The PDK used here is IHP SG13G2 with a modified .lib file: the timing, capacitance and power values were changed, while the .lef, .gds and wire RC files are unchanged. All results below are for the modified .lib, and differ from what the original PDK gives.

==> config.mk <==
export PLATFORM = ihp-sg13g2
export DESIGN_NAME = tx_ptt_sequencer_flat
export DESIGN_NICKNAME = d
export VERILOG_FILES = /design/src/rtl/tx_ptt_if.sv /design/src/rtl/tx_ptt_sequencer.sv /design/src/flat_wrapper.sv
export SDC_FILE = /design/constraint.sdc
export NUM_CORES = 1
export LEC_CHECK = 0
export BUFFER_PORTS_ARGS = -buffer_cell sg13g2_buf_2
export CAP_MARGIN = 15
export CORE_MARGIN = 35
export CORE_UTILIZATION = 35
export DETAILED_ROUTE_END_ITERATION = 10
export GPL_TIMING_DRIVEN = 0
export LIB_FILES = /design/modified/sg13g2_stdcell_typ_1p20V_25C.lib
export PLACE_DENSITY_LB_ADDON = 0.15
export SYNTH_ARGS = -nofsm -noshare
export SYNTH_HDL_FRONTEND = slang
export SYNTH_SLANG_ARGS = --single-unit
==> constraint.sdc <==
create_clock -name clk -period 2.66 [get_ports clk]
set_input_delay 0.532 -clock clk [delete_from_list [all_inputs] [get_ports clk]]
set_output_delay 0.532 -clock clk [all_outputs]
set_load 0.02 [all_outputs]
==> src/rtl/tx_ptt_if.sv <==
// Signal bundle between the PTT sequencer and its surroundings (host
// control, TX IQ FIFO, transmitter datapath).
//
//   ptt_req        host PTT request (asynchronous to clk)
//   fifo_level     TX IQ FIFO fill level
//   fifo_empty     TX IQ FIFO empty
//   sample_req     one-cycle interpolator sample request
//   tx_enable      transmitter PTT / DAC gate
//   tr_relay       T/R relay drive, 1 = antenna to TX
//   pa_enable      PA bias enable
//   ramp_gain      unsigned Q1.15 envelope gain, 0x8000 = unity
//   underflow      sticky underflow-abort flag
//   prefill_fault  sticky prefill-timeout flag
//   state          current sequencer state for status readback
//
// master: the sequencer. slave: the environment driving its inputs.
interface tx_ptt_if #(
  parameter int LVL_W = 12
);
  logic             ptt_req;
  logic [LVL_W-1:0] fifo_level;
  logic             fifo_empty;
  logic             sample_req;
  logic             tx_enable;
  logic             tr_relay;
  logic             pa_enable;
  logic [15:0]      ramp_gain;
  logic             underflow;
  logic             prefill_fault;
  logic [2:0]       state;

  modport master (
    input  ptt_req, fifo_level, fifo_empty, sample_req,
    output tx_enable, tr_relay, pa_enable, ramp_gain, underflow,
           prefill_fault, state
  );

  modport slave (
    output ptt_req, fifo_level, fifo_empty, sample_req,
    input  tx_enable, tr_relay, pa_enable, ramp_gain, underflow,
           prefill_fault, state
  );
endinterface

==> src/rtl/tx_ptt_sequencer.sv <==
// Transmit/receive sequencer. Turns the host PTT request into an ordered
// key sequence (FIFO prefill, relay to TX, DAC/PA enable with gain ramp-up)
// and the reverse on release, aborting on sustained FIFO underflow.
//
// Ports:
//   clk    system clock
//   reset  synchronous, active-high reset
//   bus    tx_ptt_if.master (see the interface file for the signal list)
module tx_ptt_sequencer #(
  parameter int LVL_W           = 12,
  parameter int PREFILL_LEVEL   = 512,
  parameter int PREFILL_TIMEOUT = 7680000,
  parameter int RELAY_DLY       = 76800,
  parameter int RAMP_STEP       = 512,
  parameter int UNDERFLOW_MAX   = 16
) (
  input logic      clk,
  input logic      reset,
  tx_ptt_if.master bus
);

  localparam logic [2:0] S_IDLE      = 3'd0;
  localparam logic [2:0] S_PREFILL   = 3'd1;
  localparam logic [2:0] S_RELAY_ON  = 3'd2;
  localparam logic [2:0] S_RAMP_UP   = 3'd3;
  localparam logic [2:0] S_TX        = 3'd4;
  localparam logic [2:0] S_RAMP_DOWN = 3'd5;
  localparam logic [2:0] S_RELAY_OFF = 3'd6;

  localparam int TMR_MAX = (PREFILL_TIMEOUT > RELAY_DLY) ? PREFILL_TIMEOUT : RELAY_DLY;
  localparam int TMR_W   = (TMR_MAX > 1) ? $clog2(TMR_MAX) : 1;
  localparam int UCNT_W  = $clog2(UNDERFLOW_MAX + 1);

  // The timer is loaded with N-1 on entry and the exit fires on the cycle it
  // reads zero, so a state with an N-cycle budget lasts exactly N cycles.
  localparam logic [TMR_W-1:0]  PREFILL_LOAD = TMR_W'(PREFILL_TIMEOUT - 1);
  localparam logic [TMR_W-1:0]  RELAY_LOAD   = TMR_W'(RELAY_DLY - 1);
  localparam logic [UCNT_W-1:0] UCNT_LAST    = UCNT_W'(UNDERFLOW_MAX - 1);
  localparam logic [LVL_W-1:0]  LEVEL_MIN    = LVL_W'(PREFILL_LEVEL);
  localparam logic [15:0]       GAIN_UNITY   = 16'h8000;
  localparam logic [15:0]       GAIN_STEP    = 16'(RAMP_STEP);

  logic              sync1;
  logic              ptt_s;
  logic [2:0]        cur;
  logic [2:0]        nxt;
  logic [TMR_W-1:0]  timer;
  logic [15:0]       gain;
  logic [15:0]       gain_nxt;
  logic [15:0]       gain_up;
  logic [15:0]       gain_dn;
  logic [16:0]       gain_sum;
  logic [UCNT_W-1:0] ucnt;
  logic              uf_flag;
  logic              pf_flag;
  logic              abort_lock;

  logic timer_done;
  logic level_ok;
  logic in_tx_window;
  logic abort_hit;
  logic prefill_expire;
  logic start_key;
  logic tx_on;

  assign timer_done   = (timer == '0);
  assign level_ok     = (bus.fifo_level >= LEVEL_MIN);
  assign in_tx_window = (cur == S_RAMP_UP) || (cur == S_TX);

  // Abort fires on the sample request that would take the run of empty
  // requests to UNDERFLOW_MAX.
  assign abort_hit      = bus.sample_req && bus.fifo_empty && in_tx_window &&
                          (ucnt == UCNT_LAST);
  assign prefill_expire = (cur == S_PREFILL) && !level_ok && ptt_s && timer_done;
  assign start_key      = (cur == S_IDLE) && ptt_s && !abort_lock;

  // Saturating ramp arithmetic; a 17-bit sum keeps the carry visible.
  assign gain_sum = {1'b0, gain} + {1'b0, GAIN_STEP};
  assign gain_up  = (gain_sum >= {1'b0, GAIN_UNITY}) ? GAIN_UNITY : gain_sum[15:0];
  assign gain_dn  = (gain > GAIN_STEP) ? (gain - GAIN_STEP) : 16'h0000;

  // NOTE: every signal assigned here gets a default first, so no path through
  // the case statement can leave it unassigned and infer a latch.
  always_comb begin
    nxt      = cur;
    gain_nxt = gain;
    case (cur)
      S_IDLE: begin
        if (start_key) nxt = S_PREFILL;
      end
      S_PREFILL: begin
        if (level_ok)        nxt = S_RELAY_ON;
        else if (!ptt_s)     nxt = S_IDLE;
        else if (timer_done) nxt = S_IDLE;
      end
      S_RELAY_ON: begin
        // A release beats a coincident timer expiry.
        if (!ptt_s)          nxt = S_RELAY_OFF;
        else if (timer_done) nxt = S_RAMP_UP;
      end
      S_RAMP_UP: begin
        if (bus.sample_req) gain_nxt = gain_up;
        // Release or abort wins over reaching unity in the same cycle.
        if (!ptt_s || abort_hit)        nxt = S_RAMP_DOWN;
        else if (gain_nxt == GAIN_UNITY) nxt = S_TX;
      end
      S_TX: begin
        gain_nxt = GAIN_UNITY;
        if (!ptt_s || abort_hit) nxt = S_RAMP_DOWN;
      end
      S_RAMP_DOWN: begin
        if (bus.sample_req) gain_nxt = gain_dn;
        // Leave on the same edge the gain lands on zero, so tx_enable drops
        // in the first cycle the gain reads zero.
        if (gain_nxt == 16'h0000) nxt = S_RELAY_OFF;
      end
      S_RELAY_OFF: begin
        if (timer_done) nxt = S_IDLE;
      end
      default: begin
        nxt      = S_IDLE;
        gain_nxt = 16'h0000;
      end
    endcase
  end

  // NOTE: state registers use non-blocking assignments so every flop samples
  // the pre-edge values, independent of statement order in the block.
  always_ff @(posedge clk) begin
    if (reset) begin
      sync1      <= 1'b0;
      ptt_s      <= 1'b0;
      cur        <= S_IDLE;
      timer      <= '0;
      gain       <= 16'h0000;
      ucnt       <= '0;
      uf_flag    <= 1'b0;
      pf_flag    <= 1'b0;
      abort_lock <= 1'b0;
    end else begin
      sync1 <= bus.ptt_req;
      ptt_s <= sync1;
      cur   <= nxt;
      gain  <= gain_nxt;

      // One shared down-counter, reloaded on every state change.
      if (nxt != cur) timer <= (nxt == S_PREFILL) ? PREFILL_LOAD : RELAY_LOAD;
      else if (!timer_done) timer <= timer - 1'b1;

      if (start_key) begin
        ucnt <= '0;
      end else if (bus.sample_req) begin
        if (!bus.fifo_empty) ucnt <= '0;
        else if (in_tx_window) ucnt <= ucnt + 1'b1;
      end

      if (start_key) begin
        uf_flag <= 1'b0;
        pf_flag <= 1'b0;
      end
      if (prefill_expire) begin
        pf_flag    <= 1'b1;
        abort_lock <= 1'b1;
      end
      if (abort_hit) begin
        uf_flag    <= 1'b1;
        abort_lock <= 1'b1;
      end
      // The host must drop PTT before a faulted sequence can be rekeyed.
      if ((cur == S_IDLE) && !ptt_s) abort_lock <= 1'b0;
    end
  end

  assign tx_on             = (cur == S_RAMP_UP) || (cur == S_TX) || (cur == S_RAMP_DOWN);
  assign bus.tx_enable     = tx_on;
  assign bus.pa_enable     = tx_on;
  assign bus.tr_relay      = (cur == S_RELAY_ON) || tx_on || (cur == S_RELAY_OFF);
  assign bus.ramp_gain     = gain;
  assign bus.underflow     = uf_flag;
  assign bus.prefill_fault = pf_flag;
  assign bus.state         = cur;

endmodule

==> src/flat_wrapper.sv <==
// flat-port wrapper written by rule: the top's interface ports become plain ports
module tx_ptt_sequencer_flat 
#(
  parameter int LVL_W           = 12,
  parameter int PREFILL_LEVEL   = 512,
  parameter int PREFILL_TIMEOUT = 7680000,
  parameter int RELAY_DLY       = 76800,
  parameter int RAMP_STEP       = 512,
  parameter int UNDERFLOW_MAX   = 16
)
  (clk, reset, bus_ptt_req, bus_fifo_level, bus_fifo_empty, bus_sample_req, bus_tx_enable, bus_tr_relay, bus_pa_enable, bus_ramp_gain, bus_underflow, bus_prefill_fault, bus_state);
  tx_ptt_if #(.LVL_W(LVL_W)) bus_i ();
  input logic clk;
  input logic reset;
  input wire logic [$bits(bus_i.ptt_req)-1:0] bus_ptt_req;
  input wire logic [$bits(bus_i.fifo_level)-1:0] bus_fifo_level;
  input wire logic [$bits(bus_i.fifo_empty)-1:0] bus_fifo_empty;
  input wire logic [$bits(bus_i.sample_req)-1:0] bus_sample_req;
  output wire logic [$bits(bus_i.tx_enable)-1:0] bus_tx_enable;
  output wire logic [$bits(bus_i.tr_relay)-1:0] bus_tr_relay;
  output wire logic [$bits(bus_i.pa_enable)-1:0] bus_pa_enable;
  output wire logic [$bits(bus_i.ramp_gain)-1:0] bus_ramp_gain;
  output wire logic [$bits(bus_i.underflow)-1:0] bus_underflow;
  output wire logic [$bits(bus_i.prefill_fault)-1:0] bus_prefill_fault;
  output wire logic [$bits(bus_i.state)-1:0] bus_state;
  assign bus_i.ptt_req = bus_ptt_req;
  assign bus_i.fifo_level = bus_fifo_level;
  assign bus_i.fifo_empty = bus_fifo_empty;
  assign bus_i.sample_req = bus_sample_req;
  assign bus_tx_enable = bus_i.tx_enable;
  assign bus_tr_relay = bus_i.tr_relay;
  assign bus_pa_enable = bus_i.pa_enable;
  assign bus_ramp_gain = bus_i.ramp_gain;
  assign bus_underflow = bus_i.underflow;
  assign bus_prefill_fault = bus_i.prefill_fault;
  assign bus_state = bus_i.state;
  tx_ptt_sequencer #(.LVL_W(LVL_W), .PREFILL_LEVEL(PREFILL_LEVEL), .PREFILL_TIMEOUT(PREFILL_TIMEOUT), .RELAY_DLY(RELAY_DLY), .RAMP_STEP(RAMP_STEP), .UNDERFLOW_MAX(UNDERFLOW_MAX)) u_core (.clk(clk), .reset(reset), .bus(bus_i));
endmodule
==> ihp-sg13g2_excerpts/config.mk <==
# Excerpt of ihp-sg13g2/config.mk
# The design's config.mk overrides what is set with ?=.
export DONT_USE_CELLS += \
sg13g2_lgcp_1 \
sg13g2_sighold \
sg13g2_slgcp_1 \
sg13g2_dfrbp_2
export MIN_ROUTING_LAYER    ?= Metal2
export MAX_ROUTING_LAYER    ?= Metal5
==> ihp-sg13g2_excerpts/tech.lef <==
# Excerpt of ihp-sg13g2/lef/sg13g2_tech.lef
LAYER Metal2
  TYPE ROUTING ;
  DIRECTION VERTICAL ;
  PITCH 0.48 ;
  WIDTH 0.20 ;
END Metal2
LAYER Metal3
  TYPE ROUTING ;
  DIRECTION HORIZONTAL ;
  PITCH 0.42 ;
  WIDTH 0.20 ;
END Metal3
LAYER Metal4
  TYPE ROUTING ;
  DIRECTION VERTICAL ;
  PITCH 0.48 ;
  WIDTH 0.20 ;
END Metal4
LAYER Metal5
  TYPE ROUTING ;
  DIRECTION HORIZONTAL ;
  PITCH 0.42 ;
  WIDTH 0.20 ;
END Metal5
# Excerpt of ihp-sg13g2/lef/sg13g2_stdcell.lef
SITE CoreSite
  CLASS CORE ;
  SIZE 0.48 BY 3.78 ;
END CoreSite
==> ihp-sg13g2_excerpts/setRC.tcl <==
# Excerpt of ihp-sg13g2/setRC.tcl
# Resistance in kohm and capacitance in pF, per um of wire. Final timing uses extracted values instead.
set_layer_rc -layer Metal2 -resistance 2.53519E-03 -capacitance 1.69121E-04
set_layer_rc -layer Metal3 -resistance 1.54329E-03 -capacitance 1.82832E-04
set_layer_rc -layer Metal4 -resistance 6.31424E-04 -capacitance 1.66454E-04
set_layer_rc -layer Metal5 -resistance 6.84051E-04 -capacitance 8.57431E-05
set_wire_rc -signal -resistance 2.07259E-03 -capacitance 1.73072E-04
set_wire_rc -clock -resistance 2.48603E-03 -capacitance 1.44812E-04
==> ihp-sg13g2_excerpts/modified/cells.lib <==
/* modified .lib: these are not the original PDK's values */
/* Excerpt of the modified library that the flow read. Cells: for some kinds of gate, the type with
   the most instances after synthesis (run 1). Some cells of the worst setup path after synthesis
   (run 1) are included. Delay tables are given for some arcs of that path, cut to the rows and
   columns near its slews and loads. Further tables are examples, with their first few index points
   only. Other cells, attributes and tables are omitted. */
/* /design/modified/sg13g2_stdcell_typ_1p20V_25C.lib (modified) */
library (sg13g2_stdcell_typ_1p20V_25C) {
  delay_model : table_lookup;
  capacitive_load_unit (1,pf);
  leakage_power_unit : "1pW";
  time_unit : "1ns";
  voltage_unit : "1V";
  input_threshold_pct_fall : 50;
  input_threshold_pct_rise : 50;
  nom_voltage : 1.2;
  output_threshold_pct_fall : 50;
  output_threshold_pct_rise : 50;
  slew_lower_threshold_pct_fall : 20;
  slew_lower_threshold_pct_rise : 20;
  slew_upper_threshold_pct_fall : 80;
  slew_upper_threshold_pct_rise : 80;
  power_lut_template (POWER_7x7ds1) {
    variable_1 : input_transition_time;
    variable_2 : total_output_net_capacitance;
  }
  lu_table_template (TIMING_DELAY_7x7ds1) {
    variable_1 : input_net_transition;
    variable_2 : total_output_net_capacitance;
  }
  power_lut_template (passive_POWER_7x1ds1) {
    variable_1 : input_transition_time;
  }
  cell (sg13g2_a21oi_1) {
    area : 9.072;
    cell_leakage_power : 194.611;
    pin (Y) {
      direction : "output";
      function : "!((A1*A2)+B1)";
      max_capacitance : 0.3;
      internal_power () {
        related_pin : "B1";
        rise_power (POWER_7x7ds1) {
          index_1 ("0.0186, 0.0966, 0.174");
          index_2 ("0.001, 0.0234");
          values ( \
            "0.00149925, 0.00179838", \
            "0.00145951, 0.00163201", \
            "0.00156246, 0.00158083" \
          );
        }
      }
    }
    pin (A1) {
      direction : "input";
      capacitance : 0.00328517;
    }
    pin (A2) {
      direction : "input";
      capacitance : 0.00332394;
    }
    pin (B1) {
      direction : "input";
      capacitance : 0.00313734;
    }
  }
  cell (sg13g2_a21oi_2) {
    area : 14.5152;
    pin (Y) {
      direction : "output";
      function : "!((A1*A2)+B1)";
      max_capacitance : 0.6;
      timing () {
        related_pin : "A1";
        timing_sense : negative_unate;
        timing_type : combinational;
        cell_fall (TIMING_DELAY_7x7ds1) {
          index_1 ("0.0186, 0.0966");
          index_2 ("0.001, 0.0468");
          values ( \
            "0.0411477, 0.152337", \
            "0.0726452, 0.200252" \
          );
        }
      }
    }
    pin (A1) {
      direction : "input";
      capacitance : 0.00633621;
    }
    pin (A2) {
      direction : "input";
      capacitance : 0.00662751;
    }
    pin (B1) {
      direction : "input";
      capacitance : 0.00614772;
    }
  }
  cell (sg13g2_and2_1) {
    area : 9.072;
    cell_leakage_power : 382.556;
    pin (X) {
      direction : "output";
      function : "(A*B)";
      max_capacitance : 0.3;
      timing () {
        related_pin : "B";
        timing_sense : positive_unate;
        timing_type : combinational;
        cell_rise (TIMING_DELAY_7x7ds1) {
          index_1 ("0.174, 0.3294, 0.6408");
          index_2 ("0.001, 0.0234");
          values ( \
            "0.191662, 0.302156", \
            "0.239092, 0.353524", \
            "0.304036, 0.430538" \
          );
        }
      }
    }
    pin (A) {
      direction : "input";
      capacitance : 0.00256799;
    }
    pin (B) {
      direction : "input";
      capacitance : 0.00256148;
    }
  }
  cell (sg13g2_buf_1) {
    area : 7.2576;
    cell_leakage_power : 166.579;
    pin (X) {
      direction : "output";
      function : "A";
      max_capacitance : 0.3;
    }
    pin (A) {
      direction : "input";
      capacitance : 0.00224076;
    }
  }
  cell (sg13g2_buf_16) {
    area : 45.36;
    pin (X) {
      direction : "output";
      function : "A";
      max_capacitance : 4.8;
      timing () {
        related_pin : "A";
        timing_sense : positive_unate;
        timing_type : combinational;
        cell_rise (TIMING_DELAY_7x7ds1) {
          index_1 ("0.0186, 0.0966");
          index_2 ("0.001, 0.3744, 0.624");
          values ( \
            "0.0593278, 0.137739, 0.184443", \
            "0.0992266, 0.178903, 0.225509" \
          );
        }
      }
    }
    pin (A) {
      direction : "input";
      capacitance : 0.0168794;
    }
  }
  cell (sg13g2_dfrbpq_1) {
    area : 48.9888;
    cell_leakage_power : 673.881;
    pin (Q) {
      direction : "output";
      function : "IQ";
      max_capacitance : 0.3;
      timing () {
        related_pin : "CLK";
        timing_sense : non_unate;
        timing_type : rising_edge;
        cell_rise (TIMING_DELAY_7x7ds1) {
          index_1 ("0.0186, 0.0966, 0.174");
          index_2 ("0.001, 0.0234, 0.039, 0.0648");
          values ( \
            "0.254789, 0.361136, 0.431741, 0.548889", \
            "0.316029, 0.423314, 0.494108, 0.610673", \
            "0.35787, 0.464957, 0.535734, 0.65228" \
          );
        }
      }
    }
    pin (CLK) {
      direction : "input";
      capacitance : 0.00288047;
      internal_power () {
        rise_power (passive_POWER_7x1ds1) {
          index_1 ("0.0186, 0.0966, 0.174");
          values ( \
            "0.00938978, 0.00906142, 0.00908386" \
          );
        }
      }
    }
    pin (D) {
      direction : "input";
      capacitance : 0.0014764;
    }
    pin (RESET_B) {
      direction : "input";
      capacitance : 0.00529013;
    }
    ff (IQ,IQN) {
      clear : "RESET_B'";
      clocked_on : "CLK";
      next_state : "D";
    }
  }
  cell (sg13g2_inv_1) {
    area : 5.4432;
    cell_leakage_power : 131.047;
    pin (Y) {
      direction : "output";
      function : "!(A)";
      max_capacitance : 0.3;
      timing () {
        related_pin : "A";
        timing_sense : negative_unate;
        timing_type : combinational;
        cell_rise (TIMING_DELAY_7x7ds1) {
          index_1 ("0.0186, 0.0966");
          index_2 ("0.001, 0.0234");
          values ( \
            "0.0252946, 0.104423", \
            "0.0489951, 0.156676" \
          );
        }
      }
    }
    pin (A) {
      direction : "input";
      capacitance : 0.00243733;
    }
  }
  cell (sg13g2_nand2b_1) {
    area : 9.072;
    cell_leakage_power : 275.243;
    pin (Y) {
      direction : "output";
      function : "!(!A_N*B)";
      max_capacitance : 0.3;
    }
    pin (A_N) {
      direction : "input";
      capacitance : 0.00219734;
    }
    pin (B) {
      direction : "input";
      capacitance : 0.00296486;
    }
  }
  cell (sg13g2_nand3b_1) {
    area : 12.7008;
    pin (Y) {
      direction : "output";
      function : "!(!A_N*B*C)";
      max_capacitance : 0.3;
      timing () {
        related_pin : "A_N";
        timing_sense : positive_unate;
        timing_type : combinational;
        cell_rise (TIMING_DELAY_7x7ds1) {
          index_1 ("0.174, 0.3294, 0.6408");
          index_2 ("0.001, 0.0234, 0.039");
          values ( \
            "0.195058, 0.311945, 0.389439", \
            "0.248855, 0.368537, 0.445338", \
            "0.32171, 0.450237, 0.526647" \
          );
        }
      }
    }
    pin (A_N) {
      direction : "input";
      capacitance : 0.00217811;
    }
    pin (B) {
      direction : "input";
      capacitance : 0.00291363;
    }
    pin (C) {
      direction : "input";
      capacitance : 0.00293004;
    }
  }
  cell (sg13g2_nor2_1) {
    area : 7.2576;
    cell_leakage_power : 148.433;
    pin (Y) {
      direction : "output";
      function : "!(A+B)";
      max_capacitance : 0.3;
      internal_power () {
        related_pin : "B";
        rise_power (POWER_7x7ds1) {
          index_1 ("0.0186, 0.0966, 0.174");
          index_2 ("0.001, 0.0234");
          values ( \
            "0.00163174, 0.00193694", \
            "0.00157081, 0.00175191", \
            "0.00168337, 0.00173576" \
          );
        }
      }
    }
    pin (A) {
      direction : "input";
      capacitance : 0.00297987;
    }
    pin (B) {
      direction : "input";
      capacitance : 0.00286068;
    }
  }
  cell (sg13g2_nor4_2) {
    area : 21.7728;
    pin (Y) {
      direction : "output";
      function : "!(A+B+C+D)";
      max_capacitance : 0.6;
      timing () {
        related_pin : "A";
        timing_sense : negative_unate;
        timing_type : combinational;
        cell_rise (TIMING_DELAY_7x7ds1) {
          index_1 ("0.0966, 0.174");
          index_2 ("0.001, 0.0468");
          values ( \
            "0.143493, 0.432726", \
            "0.16098, 0.453237" \
          );
        }
      }
    }
    pin (A) {
      direction : "input";
      capacitance : 0.0056437;
    }
    pin (B) {
      direction : "input";
      capacitance : 0.00560282;
    }
    pin (C) {
      direction : "input";
      capacitance : 0.00555862;
    }
    pin (D) {
      direction : "input";
      capacitance : 0.00542329;
    }
  }
  cell (sg13g2_o21ai_1) {
    area : 9.072;
    cell_leakage_power : 272.276;
    pin (Y) {
      direction : "output";
      function : "!((A1+A2)*B1)";
      max_capacitance : 0.3;
      timing () {
        related_pin : "A2";
        timing_sense : negative_unate;
        timing_type : combinational;
        cell_fall (TIMING_DELAY_7x7ds1) {
          index_1 ("0.0966, 0.174, 0.3294");
          index_2 ("0.001, 0.0234, 0.039");
          values ( \
            "0.0825866, 0.222738, 0.308559", \
            "0.0993581, 0.260901, 0.35079", \
            "0.119198, 0.322356, 0.423068" \
          );
        }
      }
    }
    pin (A1) {
      direction : "input";
      capacitance : 0.00333783;
    }
    pin (A2) {
      direction : "input";
      capacitance : 0.00330719;
    }
    pin (B1) {
      direction : "input";
      capacitance : 0.00317753;
    }
  }
  cell (sg13g2_or2_1) {
    area : 9.072;
    cell_leakage_power : 150.512;
    pin (X) {
      direction : "output";
      function : "(A+B)";
      max_capacitance : 0.3;
      timing () {
        related_pin : "A";
        timing_sense : positive_unate;
        timing_type : combinational;
        cell_rise (TIMING_DELAY_7x7ds1) {
          index_1 ("0.0186, 0.0966");
          index_2 ("0.001, 0.0234, 0.039");
          values ( \
            "0.077786, 0.168831, 0.228768", \
            "0.129072, 0.220839, 0.280849" \
          );
        }
      }
    }
    pin (A) {
      direction : "input";
      capacitance : 0.00204906;
    }
    pin (B) {
      direction : "input";
      capacitance : 0.00190661;
    }
  }
  cell (sg13g2_tiehi) {
    area : 7.2576;
    cell_leakage_power : 127.165;
    pin (L_HI) {
      direction : "output";
      function : "1";
    }
  }
  cell (sg13g2_xnor2_1) {
    area : 14.5152;
    cell_leakage_power : 471.336;
    pin (Y) {
      direction : "output";
      function : "!(A^B)";
      max_capacitance : 0.3;
      timing () {
        related_pin : "A";
        timing_sense : non_unate;
        timing_type : combinational;
        cell_rise (TIMING_DELAY_7x7ds1) {
          index_1 ("0.0186, 0.0966, 0.174");
          index_2 ("0.001, 0.0234, 0.039");
          values ( \
            "0.056028, 0.192007, 0.284637", \
            "0.0843959, 0.22514, 0.318145", \
            "0.102019, 0.253758, 0.347566" \
          );
        }
      }
    }
    pin (A) {
      direction : "input";
      capacitance : 0.00477852;
    }
    pin (B) {
      direction : "input";
      capacitance : 0.00432506;
    }
  }
}
(results with the modified .lib)
# Yosys cells after proc, flatten, opt, wreduce, memory -nomap -nowiden
# Cells that the tools add are included.
dict set report totals {
  register_bits 52
  out_inout_bits 24
  elab_cells 83
}
dict set report op_classes {
  addsub 4
  magnitude_cmp 3
  eq_ne 12
  n_mux 28
  n_reduce_logical 27
}
# cell count
set op_table {}
lappend op_table {{$mux 16} 6}
lappend op_table {{$mux 23} 3}
lappend op_table {{$pmux 16 s4} 1}
lappend op_table {{$mux 3} 10}
lappend op_table {{$logic_not 23->1} 1}
lappend op_table {{$sub 23x1->23 const B} 1}
lappend op_table {{$pmux 3 s7} 1}
lappend op_table {{$add 16x10->17 const B} 1}
lappend op_table {{$ge 17x16->1 const B} 1}
lappend op_table {{$eq 16x16->1 const B} 1}
lappend op_table {{$gt 16x10->1 const B} 1}
lappend op_table {{$logic_not 16->1} 1}
lappend op_table {{$sub 16x10->16 const B} 1}
lappend op_table {{$ge 12x10->1 const B} 1}
lappend op_table {{$mux 5} 2}
lappend op_table {{$eq 3x3->1 const B} 3}
lappend op_table {{$logic_and 1x1->1} 9}
lappend op_table {{$eq 3x1->1 const B} 2}
lappend op_table {{$eq 3x2->1 const B} 2}
lappend op_table {{$reduce_bool 2->1} 3}
lappend op_table {{$add 5x1->5 const B} 1}
lappend op_table {{$eq 5x4->1 const B} 1}
lappend op_table {{$logic_or 1x1->1} 5}
lappend op_table {{$mux 1} 5}
lappend op_table {{8 further kinds} 11}

# Longest topological paths before layout
# Gate-level depths: netlist (run 1).
dict set report depth {
  ltp_word 12
  mapped_depth 11
  depth_no_buf 7
}

# Worst setup path before layout (run 1)
# No wires, ideal clock.
dict set report synth_path {
  path_kind {register -> register}
  from {reg u_core.cur[2], in the netlist u_core.bus.state[2]}
  to {reg u_core.timer[5]}
  arrival_ps 2116
  t_required_ps 2442
  path_slack_ps 327
  stages_incl_launch_ff 10
  n_path_buf 2
  path_cell_list {dfrbpq_1 -> nand3b_1 -> o21ai_1 -> a221oi_1 -> o21ai_1 -> nor4_2 -> and2_1 -> buf_4 -> buf_16 -> a21oi_2}
}
dict set report synth_between {
  elab_chain_cells 9
  word_cells_on_any_way 27
  classes_between {8 x eq/ne; 12 x mux; 7 x reduce/logical}
}
# element line
set synth_rtl {}
lappend synth_rtl {{start: declaration} tx_ptt_sequencer.sv:45} ;# logic [2:0] cur;
lappend synth_rtl {{start signal: assignment} tx_ptt_sequencer.sv:143} ;# cur <= nxt;
lappend synth_rtl {{$eq 3x2->1 or $eq 3x3->1 (tied branches)} {tx_ptt_sequencer.sv:68, tx_ptt_sequencer.sv:87}}
lappend synth_rtl {{$logic_or 1x1->1} tx_ptt_sequencer.sv:68} ;# assign in_tx_window = (cur == S_RAMP_UP) || (cur == S_TX);
lappend synth_rtl {{$logic_and 1x1->1 (2 in a row)} tx_ptt_sequencer.sv:72} ;# assign abort_hit = bus.sample_req && bus.fifo_empty && in_tx_window &&
lappend synth_rtl {{$logic_or 1x1->1} {tx_ptt_sequencer.sv:104, tx_ptt_sequencer.sv:109}}
lappend synth_rtl {{$mux 3 (on tied branches)} {tx_ptt_sequencer.sv:109, tx_ptt_sequencer.sv:104}}
lappend synth_rtl {{$pmux 3 s7} tx_ptt_sequencer.sv:87} ;# case (cur)
lappend synth_rtl {{$ne 3x3->1 (*)} tx_ptt_sequencer.sv:147} ;# if (nxt != cur) timer <= (nxt == S_PREFILL) ? PREFILL_LOAD : RELAY_LOAD;
lappend synth_rtl {{$ne 2x2->1 (no source line) or $mux 23 (tied branches)} -}
lappend synth_rtl {{end signal: assignment} tx_ptt_sequencer.sv:147}
lappend synth_rtl {{end signal: assignment} tx_ptt_sequencer.sv:148} ;# else if (!timer_done) timer <= timer - 1'b1;
lappend synth_rtl {{end: declaration} tx_ptt_sequencer.sv:47} ;# logic [TMR_W-1:0] timer;
# Every way passes the cells marked *; elsewhere a longest branch is shown, timed or not.
# A chain may end at the register's enable or synchronous reset.

# Worst setup path after layout (run 1)
dict set report layout_path {
  from {reg u_core.gain[11], in the netlist u_core.bus.ramp_gain[11]}
  to {reg u_core.timer[7]}
}
dict set report layout_between {
  elab_chain_cells 11
  word_cells_on_any_way 19
  classes_between {2 x add/sub; 2 x order compare; 3 x eq/ne; 11 x mux; 1 x reduce/logical}
}
# element line
set layout_rtl {}
lappend layout_rtl {{start: declaration} tx_ptt_sequencer.sv:48} ;# logic [15:0] gain;
lappend layout_rtl {{start signal: assignment} tx_ptt_sequencer.sv:144} ;# gain <= gain_nxt;
lappend layout_rtl {{$add 16x10->17} tx_ptt_sequencer.sv:78} ;# assign gain_sum = {1'b0, gain} + {1'b0, GAIN_STEP};
lappend layout_rtl {{$ge 17x16->1} tx_ptt_sequencer.sv:79} ;# assign gain_up = (gain_sum >= {1'b0, GAIN_UNITY}) ? GAIN_UNITY : gain_sum[15:0];
lappend layout_rtl {{$mux 16} tx_ptt_sequencer.sv:79}
lappend layout_rtl {{$mux 16} tx_ptt_sequencer.sv:102} ;# if (bus.sample_req) gain_nxt = gain_up;
lappend layout_rtl {{$mux 16} tx_ptt_sequencer.sv:87}
lappend layout_rtl {{$eq 16x16->1} tx_ptt_sequencer.sv:105} ;# else if (gain_nxt == GAIN_UNITY) nxt = S_TX;
lappend layout_rtl {{$mux 3} tx_ptt_sequencer.sv:105}
lappend layout_rtl {{$mux 3} tx_ptt_sequencer.sv:104} ;# if (!ptt_s || abort_hit) nxt = S_RAMP_DOWN;
lappend layout_rtl {{$pmux 3 s7 (*)} tx_ptt_sequencer.sv:87}
lappend layout_rtl {{$ne 3x3->1 (*)} tx_ptt_sequencer.sv:147}
lappend layout_rtl {{$ne 2x2->1 (no source line) or $mux 23 (tied branches)} -}
# Every way passes the cells marked *; elsewhere a longest branch is shown, timed or not. The select of a mux whose other input is x is not followed.

# Cells and area after synthesis (run 1), for the excerpt's cell types
# cell count area_um2
set synth_cells_by_type {}
lappend synth_cells_by_type {dfrbpq_1 52 2547.4}
lappend synth_cells_by_type {a21oi_1 38 344.7}
lappend synth_cells_by_type {nor2_1 27 196.0}
lappend synth_cells_by_type {buf_1 19 137.9}
lappend synth_cells_by_type {nand2b_1 16 145.2}
lappend synth_cells_by_type {o21ai_1 16 145.2}
lappend synth_cells_by_type {and2_1 14 127.0}
lappend synth_cells_by_type {xnor2_1 12 174.2}
lappend synth_cells_by_type {a21oi_2 10 145.2}
lappend synth_cells_by_type {inv_1 10 54.4}
lappend synth_cells_by_type {or2_1 7 63.5}
lappend synth_cells_by_type {nand3b_1 6 76.2}
lappend synth_cells_by_type {buf_16 1 45.4}
lappend synth_cells_by_type {nor4_2 1 21.8}
lappend synth_cells_by_type {tiehi 1 7.3}
lappend synth_cells_by_type {{types not in the excerpt (17)} 126 1322.5}
lappend synth_cells_by_type {total 356 5553.7}

# Slew, load and delay along the worst setup path after synthesis (run 1)
# No wires, ideal clock.
dict set report synth_launch {
  path_kind {register -> register}
  launch_clock_arrival_ns 0.0000
}
# cell arc edges in_slew_ns fanout output_load_pF arc_delay_ns
set synth_path_arcs {}
lappend synth_path_arcs {dfrbpq_1 {CLK -> Q} {rise -> rise} 0.0000 6 0.0327 0.3884}
lappend synth_path_arcs {nand3b_1 {A_N -> Y} {rise -> rise} 0.2289 6 0.0184 0.3057}
lappend synth_path_arcs {o21ai_1 {B1 -> Y} {rise -> fall} 0.2209 6 0.0171 0.2279}
lappend synth_path_arcs {a221oi_1 {B1 -> Y} {fall -> rise} 0.1861 2 0.0065 0.2236}
lappend synth_path_arcs {o21ai_1 {A2 -> Y} {rise -> fall} 0.1725 2 0.0088 0.1549}
lappend synth_path_arcs {nor4_2 {A -> Y} {fall -> rise} 0.1224 8 0.0267 0.3121}
lappend synth_path_arcs {and2_1 {B -> X} {rise -> rise} 0.2960 1 0.0038 0.2432}
lappend synth_path_arcs {buf_4 {A -> X} {rise -> rise} 0.0575 5 0.0302 0.1227}
lappend synth_path_arcs {buf_16 {A -> X} {rise -> rise} 0.0511 10 0.0628 0.0890}
lappend synth_path_arcs {a21oi_2 {A1 -> Y} {rise -> fall} 0.0327 1 0.0015 0.0480}
dict set report synth_path_end {
  arrival_ns 2.1156
  t_required_ns 2.4422
  path_slack_ns 0.3267
}

(results with the modified .lib)
==> results of run 1 <==
sequential cells by signal, indices dropped and copies added (netlist names):
name,cells
u_core.abort_lock,1
u_core.bus.prefill_fault,1
u_core.bus.ramp_gain,16
u_core.bus.state,3
u_core.bus.underflow,1
u_core.ptt_s,1
u_core.sync1,1
u_core.timer,23
u_core.ucnt,5
through the flow:
| stage | TNS, ns | setup WS (ns) | total power [W] | hold WS (ns) | instance area, sq um |
|---|---|---|---|---|---|
| 4_1_cts | 0 | 0.00213 | 0.00165 | 0.405 | 6530 |
| 6_report | 0 | 0.186 | 0.00163 | 0.406 | 6640 |
| 5_1_grt | -0.103 | -0.0224 | 0.00173 | 0.416 | 6640 |
| 3_3_place_gp | -0.826 | -0.101 | 0.00132 | 0.375 | 6190 |
| 2_1_floorplan | 0 | 0.327 | 0.00125 | 0.373 | 5920 |
| 3_5_place_dp | -3.55 | -0.399 | 0.00133 | 0.375 | 6330 |
power by group through the flow:
stage	registers, W	logic [W]	clock network [W]
2_1_floorplan	0.00103	0.000226	0
3_3_place_gp	0.00103	0.000286	0
3_5_place_dp	0.00103	0.000297	0
4_1_cts	0.00102	0.000302	0.000326
5_1_grt	0.00103	0.000348	0.000355
6_report	0.00102	0.000307	0.000304
per-layer routing:
metal / part of all wire / track usage / vias up
Metal5: 0 / 0 / -
Metal4: 0.017 / 0 / 0
Metal3: 0.48 / 0.0723 / 44
Metal2: 0.51 / 0.0927 / 1264
Metal1: - / - / 1501
path summary, 6_finish.rpt:
path / from / to / slack (ns) / cells after the start
worst max register to register: u_core.bus.ramp_gain[11]$_SDFFE_PP0N_ / u_core.timer[7]$_SDFFE_PP0P_ / 0.19 / 13
worst min-delay path: u_core.sync1$_SDFF_PP0_ / u_core.ptt_s$_SDFF_PP0_ / 0.41 / 1
worst min register to register: u_core.sync1$_SDFF_PP0_ / u_core.ptt_s$_SDFF_PP0_ / 0.41 / 1
worst max-delay path: u_core.bus.ramp_gain[11]$_SDFFE_PP0N_ / u_core.timer[7]$_SDFFE_PP0P_ / 0.19 / 13
repair_timing:
item | CTS | global route
setup buffers | 3 | 7
hold buffers | 0 | 0
pin swaps | 3 | 6
resized for setup | 2 | 11
endpoints found under the setup margin | 20 | 10
synth_stat cells:
cell      instances  area share
buf_4             1      0.0026
a22oi_1           4      0.0078
and2_1           14       0.023
buf_1            19       0.025
a21o_1            4      0.0091
nand3b_1          6       0.014
or4_1             3      0.0078
o21ai_1          16       0.026
tiehi             1      0.0013
a21oi_2          10       0.026
nand3_1          10       0.016
dfrbpq_1         52        0.46
nand2_2           2      0.0039
buf_16            1      0.0082
or2_1             7       0.011
nand2b_1         16       0.026
xor2_1            4       0.010
xnor2_1          12       0.031
nor4_2            1      0.0039
buf_2             1      0.0016
inv_1            10      0.0098
nor2b_1          15       0.025
or3_1             6       0.014
nand2_1          15       0.020
and3_1            3      0.0069
nor2_1           27       0.035
nor3_1           26       0.042
a221oi_1         10       0.026
a21oi_1          38       0.062
nor4_1           13       0.025
nand4_1           6       0.012
and4_1            3      0.0078
critical path: stages (launching register included):
cell	delay, ns
dfrbpq_2	0.33
buf_1	0.11
buf_2	0.13
nor4_2	0.17
nand4_1	0.35
o21ai_1	0.21
o21ai_1	0.13
or3_1	0.22
buf_4	0.11
and2_1	0.12
buf_4	0.11
buf_16	0.09
buf_4	0.12
a21oi_2	0.08
final cells by class:
cell class	instances	area [sq um]	share of cell area
Timing Repair Buffer	59	492	0.0740
Inverter	10	54.4	0.00820
Buffer	22	212	0.0320
Sequential cell	52	2550	0.384
Tie cell	52	377	0.0568
Multi-Input combinational cell	271	2790	0.420
Clock buffer	13	167	0.0251
cells by family (layout without fill, tap and decap cells):
| logic type | Yosys count | in the layout | synth area share |
|---|---|---|---|
| simple gates | 173 | 173 | 0.294 |
| compound gates | 82 | 82 | 0.157 |
| flops | 52 | 52 | 0.459 |
| buf+inv | 32 | 104 | 0.0470 |
| xor+xnor | 16 | 16 | 0.0418 |
| other cells | 1 | 52 | 0.00131 |
==> results.py, run 1 <==
metrics = {
    "status": {
        "status": "complete, no violations",
    },
    "global_route": {
        "grt_usage": 0.0408,
        "grt_pass1_vias": 2830,
        "grt_overflow": 0,
        "grt_pass1_wl_mm": 18.3,
        "antenna_found_initial": 0,
        "grt_max_degree": 9,
    },
    "logic_synthesis": {
        "ys_warn_count": 1,
        "syn_inst": 356,
        "synth.cell_area_sq_mm": 0.00555,
        "syn_area_per_cell_sq_um": 15.6,
        "synth_seq_cells": 52,
        "ys_types": 32,
        "synth_seq_area_share": 0.459,
    },
    "finish": {
        "final_nets": 494,
        "syn_to_final_growth_pct": 19.6,
        "most-common-layout-cells": "tiehi (52), dfrbpq_1 (50), buf_1 (46)",
        "final_common_cell": "tiehi",
        "diodes": 0,
        "fill_cells": 963,
        "fin_cells": 479,
        "utilization": 0.437,
        "layout-drive-gt1-share": 0.144,
    },
    "clock_tree": {
        "clk_latency_ns": 0.26,
        "root_buffer": "buf_4",
        "clk_pin_slew_worst_paths_ns": 0.06,
        "cts_sinks": 52,
        "clockBufferDepth": 2,
        "htree_levels": 3,
        "numCtsBuffers": 9,
        "tritoncts": "done",
    },
    "power": {
        "ir_drop_uv": 2000,
        "p_switching_w": 0.000410,
        "p_per_area_mw_per_mm2": 245,
        "seqPwrFrac": 0.626,
        "power_frac_clock": 0.186,
        "sw_frac_of_total": 0.252,
        "p_leak_nw": 1180,
        "comb_power_share": 0.188,
        "p_int_w": 0.00122,
    },
    "timing": {
        "max_freq_mhz": 404,
        "post-route-period-util": 0.930,
        "skew_ns": 0.00779,
        "worstMarginPinSlew_ns": 0.449,
        "drv_fanout": 0,
        "setup_viol": 0,
        "max_slew_margin": 0.821,
        "maxSlewViolCount": 0,
        "min_period_ns": 2.47,
        "hold_viol_final": 0,
    },
    "drt": {
        "drc_errors": 0,
        "dr.pass1.iters": 4,
        "avgViaCountPerCell": 5.86,
        "wl_metal2_mm": 5.99,
        "metal3_wirelength_mm": 5.65,
        "wl_metal4_microns": 197,
        "first_iter_violations": 115,
        "wl_per_cell_microns": 24.7,
        "vias": 2809,
        "ant_nets": 0,
        "routed_wl_mm": 11.8,
    },
    "die": {
        "dieHeight_microns": 196,
        "dieArea_sq_mm": 0.0384,
        "io_pins": 41,
        "initial_utilization": 0.365,
        "core_area_sq_mm": 0.0152,
        "dieWidth_microns": 196,
        "rows": 32,
        "nWellTaps": 0,
    },
    "setup_path": {
        "cp-end-kind": "register",
        "crit_path_start_kind": "register",
        "cp.arrival_ns": 2.52,
        "worst-path-max-fanout": 8,
        "crit_required_ns": 2.71,
        "crit_type": "reg2reg",
    },
    "hold_path": {
        "worst_hold_path_type": "reg2reg",
    },
    "place": {
        "gp_congestion": 0.513,
        "dpl.hpwl_mm": 9.17,
        "io_buffers": 29,
        "placedCellCount": 456,
    },
    "job": {
        "maxCapViolations": 0,
    },
}
Note: power is estimated with default switching activity, not from simulation.
==> inputs of run 2 (changes only) <==
Settings changed: CORE_UTILIZATION 35 to 58.
(results with the modified .lib)
==> results.py, run 2 (same netlist as run 1, synthesis figures left out) <==
metrics = {
    "finish": {
        "final_common_cell": "tiehi",
        "top_register": "u_core.timer",
        "most-common-layout-cells": "tiehi (52), dfrbpq_1 (51), buf_1 (44)",
        "final_nets": 493,
        "layout-drive-gt1-share": 0.144,
        "syn_to_final_growth_pct": 19.3,
        "largest_register_ffs": 23,
        "diodes": 0,
    },
    "setup_path": {
        "crit_path_start_kind": "register",
        "cp-end-kind": "register",
        "worst-path-max-fanout": 8,
        "rr_startpoint": "u_core.bus.ramp_gain[3]$_SDFFE_PP0N_",
        "crit_required_ns": 2.69,
        "reg2reg_slack_ns": 0.08,
        "cp.arrival_ns": 2.61,
        "r2r_end": "u_core.timer[6]$_SDFFE_PP0P_",
        "reg2regPathDepth": 11,
        "crit_type": "reg2reg",
    },
    "clock_tree": {
        "cts_sinks": 52,
        "clockBufferDepth": 2,
        "clk_latency_ns": 0.25,
        "ctsHoldBuffers": 0,
        "htree_levels": 3,
        "clk_pin_slew_worst_paths_ns": 0.05,
        "tritoncts": "done",
        "numCtsBuffers": 9,
        "root_buffer": "buf_4",
    },
    "timing": {
        "max_freq_mhz": 388,
        "skew_ns": 0.00722,
        "min_period_ns": 2.58,
        "maxSlewViolCount": 0,
        "hold_viol_final": 0,
        "worstMarginPinSlew_ns": 0.405,
        "finalSetupTns_ns": 0,
        "hold-worst-slack_ns": 0.403,
        "drv_fanout": 0,
        "setup_viol": 0,
        "post-route-period-util": 0.968,
        "max_slew_margin": 0.838,
    },
    "power": {
        "power_frac_clock": 0.182,
        "p_per_area_mw_per_mm2": 246,
        "sw_frac_of_total": 0.253,
        "p_int_w": 0.00122,
        "p_switching_w": 0.000413,
        "power_w": 0.00163,
        "comb_power_share": 0.192,
        "ir_drop_uv": 3370,
        "p_leak_nw": 368,
        "seqPwrFrac": 0.626,
    },
    "job": {
        "maxCapViolations": 0,
    },
    "die": {
        "initial_utilization": 0.603,
        "core_area_sq_mm": 0.00921,
        "dieHeight_microns": 168,
        "nWellTaps": 0,
        "rows": 25,
        "dieWidth_microns": 168,
        "dieArea_sq_mm": 0.0282,
        "io_pins": 41,
    },
    "status": {
        "status": "complete, no violations",
    },
    "global_route": {
        "grt_overflow": 0,
        "grt_pass1_vias": 2818,
        "grt_usage": 0.0531,
        "grt_pass1_wl_mm": 17.6,
        "grt_max_degree": 9,
        "antenna_found_initial": 0,
    },
    "drt": {
        "wl_per_cell_microns": 23.6,
        "avgViaCountPerCell": 6.04,
        "ant_nets": 0,
        "drc_errors": 0,
        "first_iter_violations": 160,
        "vias": 2885,
        "routed_wl_mm": 11.3,
        "dr.pass1.iters": 5,
    },
    "hold_path": {
        "worst_hold_path_type": "reg2reg",
        "hold_end": "u_core.ptt_s$_SDFF_PP0_",
        "min_from": "u_core.sync1$_SDFF_PP0_",
        "whs_path_depth": 1,
    },
    "place": {
        "dpl.hpwl_mm": 8.64,
        "io_buffers": 29,
        "gp_congestion": 0.525,
    },
}
==> run 2: power by group through the flow <==
| stage | clock [W] | combinational [W] | sequential (W) |
|---|---|---|---|
| floorplan | 0 | 0.000226 | 0.00103 |
| global placement | 0 | 0.000281 | 0.00103 |
| detailed placement | 0 | 0.000298 | 0.00103 |
| CTS | 0.000307 | 0.000304 | 0.00102 |
| global route | 0.000329 | 0.000346 | 0.00103 |
| finish | 0.000297 | 0.000313 | 0.00102 |
==> run 2: critical path: stages, from the launching register on <==
cell      delay, ns
dfrbpq_1       0.33
nor4_1         0.28
nand3_1        0.45
a21oi_1        0.23
o21ai_1        0.17
or3_1          0.23
buf_2          0.14
and2_1         0.14
buf_4          0.10
buf_16         0.08
buf_4          0.12
a21oi_2        0.08
==> run 2: how the worst max path moves through the flow <==
| stage | from | end | cells after the start |
|---|---|---|---|
| after floorplan | u_core.bus.state[2]$_SDFF_PP0_ | u_core.timer[5]$_SDFFE_PP0P_ | 9 |
| after CTS | u_core.bus.ramp_gain[11]$_SDFFE_PP0N_ | u_core.timer[6]$_SDFFE_PP0P_ | 13 |
| after global placement | u_core.bus.state[0]$_SDFF_PP0_ | u_core.timer[10]$_SDFFE_PP0P_ | 8 |
| after global routing | u_core.bus.ramp_gain[3]$_SDFFE_PP0N_ | u_core.timer[6]$_SDFFE_PP0P_ | 11 |
| final | u_core.bus.ramp_gain[3]$_SDFFE_PP0N_ | u_core.timer[6]$_SDFFE_PP0P_ | 11 |
| after detailed placement | u_core.bus.state[0]$_SDFF_PP0_ | u_core.timer[6]$_SDFFE_PP0P_ | 11 |
==> run 2: per-layer routing <==
layer / GRT usage / wire length [microns]
Metal2: 0.130 / 5630
Metal3: 0.0870 / 5120
Metal4: 0 / 492
Metal5: 0 / 33
==> run 2: metrics by stage <==
| stage | util | cells | area [sq um] | setup WS [ns] |
|---|---|---|---|---|
| floorplan | - | 407 | 5920 | 0.327 |
| global placement | 0.672 | 436 | 6190 | -0.0949 |
| detailed placement | 0.688 | 456 | 6330 | -0.371 |
| CTS | 0.711 | 473 | 6550 | 0.0428 |
| global route | 0.720 | 478 | 6630 | -0.0584 |
| finish | 0.720 | 478 | 6630 | 0.0849 |
==> run 2: what timing repair did <==
action	in CTS	in global routing
setup endpoints to repair	18	9
pin swaps	4	6
setup buffers	4	5
resized for setup	3	8
==> run 2: layout make-up <==
cell class | count | area, sq um
multi-input cells | 271 | 2790
fillers | 467 | 2580
flip-flops and latches | 52 | 2550
repair buffers | 58 | 486
tie cells | 52 | 377
plain buffers | 22 | 207
clock buffers | 13 | 167
inverters | 10 | 54.4
==> inputs of run 3 (changes only) <==
Settings changed: MAX_ROUTING_LAYER from default to Metal4.
(results with the modified .lib)
==> results.py, run 3 (same netlist as run 1, synthesis figures left out) <==
metrics = {
    "drt": {
        "wl_per_cell_microns": 23.7,
        "vias": 2842,
        "drc_errors": 0,
        "first_iter_violations": 182,
        "routed_wl_mm": 11.3,
        "dr.pass1.iters": 5,
        "avgViaCountPerCell": 5.95,
        "ant_nets": 0,
    },
    "clock_tree": {
        "numCtsBuffers": 9,
        "clk_latency_ns": 0.25,
        "clockBufferDepth": 2,
        "clk_pin_slew_worst_paths_ns": 0.05,
        "ctsHoldBuffers": 0,
        "root_buffer": "buf_4",
        "cts_sinks": 52,
        "tritoncts": "done",
        "htree_levels": 3,
    },
    "finish": {
        "fin_cells": 478,
        "final_common_cell": "tiehi",
        "multi_input_area_sq_mm": 0.00279,
        "syn_to_final_growth_pct": 19.3,
        "fill_cells": 467,
        "layout-drive-gt1-share": 0.144,
        "final_nets": 493,
        "top_register": "u_core.timer",
        "largest_register_ffs": 23,
        "most-common-layout-cells": "tiehi (52), dfrbpq_1 (51), buf_1 (44)",
        "regArea_sq_mm": 0.00255,
        "diodes": 0,
    },
    "timing": {
        "worstMarginPinSlew_ns": 0.397,
        "hold_viol_final": 0,
        "hold-worst-slack_ns": 0.404,
        "max_freq_mhz": 386,
        "maxSlewViolCount": 0,
        "max_slew_margin": 0.842,
        "min_period_ns": 2.59,
        "finalSetupTns_ns": 0,
        "post-route-period-util": 0.973,
        "skew_ns": 0.00651,
        "setup_viol": 0,
        "drv_fanout": 0,
        "final.setup.worst_slack_ns": 0.0721,
    },
    "setup_path": {
        "startpoint": "u_core.bus.ramp_gain[3]$_SDFFE_PP0N_",
        "max_stage_delay_ns": 0.46,
        "crit_family": "simple AND/OR/NAND/NOR gates",
        "cp.depth": 11,
        "cp-end-kind": "register",
        "endpoint": "u_core.timer[6]$_SDFFE_PP0P_",
        "rr_startpoint": "u_core.bus.ramp_gain[3]$_SDFFE_PP0N_",
        "reg2reg_slack_ns": 0.07,
        "cp_common_cell": "buf_4",
        "critPathBufInv": 4,
        "crit_path_start_kind": "register",
        "slowest_stage": "nand3_1",
        "crit_required_ns": 2.69,
        "r2r_end": "u_core.timer[6]$_SDFFE_PP0P_",
        "path_cells": "nor4_1, nand3_1, a21oi_1, o21ai_1, or3_1, buf_2, and2_1, buf_4, buf_16, buf_4, a21oi_2",
        "cp.arrival_ns": 2.62,
        "reg2regPathDepth": 11,
        "crit_type": "reg2reg",
        "worst-path-max-fanout": 8,
    },
    "place": {
        "dpl.hpwl_mm": 8.64,
        "io_buffers": 29,
        "gp_congestion": 0.651,
        "placedCellCount": 456,
        "dp_slack_ns": -0.371,
    },
    "die": {
        "nWellTaps": 0,
        "rows": 25,
        "core_area_sq_mm": 0.00921,
        "initial_utilization": 0.603,
        "dieArea_sq_mm": 0.0282,
        "dieHeight_microns": 168,
        "dieWidth_microns": 168,
        "io_pins": 41,
    },
    "power": {
        "p_per_area_mw_per_mm2": 246,
        "ir_drop_uv": 3370,
        "p_leak_nw": 368,
    },
    "job": {
        "maxCapViolations": 0,
    },
    "global_route": {
        "grt_max_degree": 9,
        "grt_usage": 0.0735,
        "grt_pass1_vias": 2832,
        "grt_pass1_wl_mm": 17.7,
        "antenna_found_initial": 0,
        "grt_overflow": 0,
    },
    "hold_path": {
        "worst_hold_path_type": "reg2reg",
    },
    "status": {
        "status": "complete, no violations",
    },
}
[run 3: repair_timing]
action	CTS	global route
gates resized for setup	3	8
pin swaps	4	6
setup buffers	4	5
cloned	0	0
endpoints found under the setup margin	18	9
[run 3: worst min-delay path by stage]
stage / start / endpoint / slack (ns) / cells past startpoint
after floorplan: u_core.sync1$_SDFF_PP0_ / u_core.ptt_s$_SDFF_PP0_ / 0.37 / 1
after global placement: u_core.sync1$_SDFF_PP0_ / u_core.ptt_s$_SDFF_PP0_ / 0.37 / 1
after detailed placement: u_core.sync1$_SDFF_PP0_ / u_core.ptt_s$_SDFF_PP0_ / 0.38 / 1
after CTS: u_core.sync1$_SDFF_PP0_ / u_core.ptt_s$_SDFF_PP0_ / 0.40 / 1
after global routing: u_core.sync1$_SDFF_PP0_ / u_core.ptt_s$_SDFF_PP0_ / 0.41 / 1
final: u_core.sync1$_SDFF_PP0_ / u_core.ptt_s$_SDFF_PP0_ / 0.40 / 1
[run 3: per-stage QoR]
step / utilization / instance area, sq um / total power (W)
2_1_floorplan: - / 5920 / 0.00125
3_3_place_gp: 0.672 / 6190 / 0.00131
3_5_place_dp: 0.688 / 6330 / 0.00133
4_1_cts: 0.711 / 6550 / 0.00163
5_1_grt: 0.720 / 6630 / 0.00170
6_report: 0.720 / 6630 / 0.00163
[run 3: layout make-up]
type                            count  area share
Buffer                             22      0.0312
Clock buffer                       13      0.0252
Inverter                           10     0.00821
Multi-Input combinational cell    271       0.420
Sequential cell                    52       0.385
Tie cell                           52      0.0569
Timing Repair Buffer               58      0.0734
[run 3: power breakdown]
group / total (W) / switching (W) / internal [W]
Clock: 0.000296 / 0.000176 / 0.000120
Sequential: 0.00102 / 0.0000404 / 0.000980
Combinational: 0.000314 / 0.000196 / 0.000118
[run 3: routing by layer]
metal	wire (microns)	track usage	vias to the layer above
Metal3	5210	0.0869	80
Metal4	472	0	0
Metal5	0	-	-
Metal2	5640	0.130	1260
Metal1	-	-	1502
[run 3: worst reg2reg max path, stage delays in order (launching register included)]
cell      delay, ns
dfrbpq_1       0.33
nor4_1         0.29
nand3_1        0.46
a21oi_1        0.22
o21ai_1        0.17
or3_1          0.23
buf_2          0.14
and2_1         0.14
buf_4          0.10
buf_16         0.09
buf_4          0.12
a21oi_2        0.09
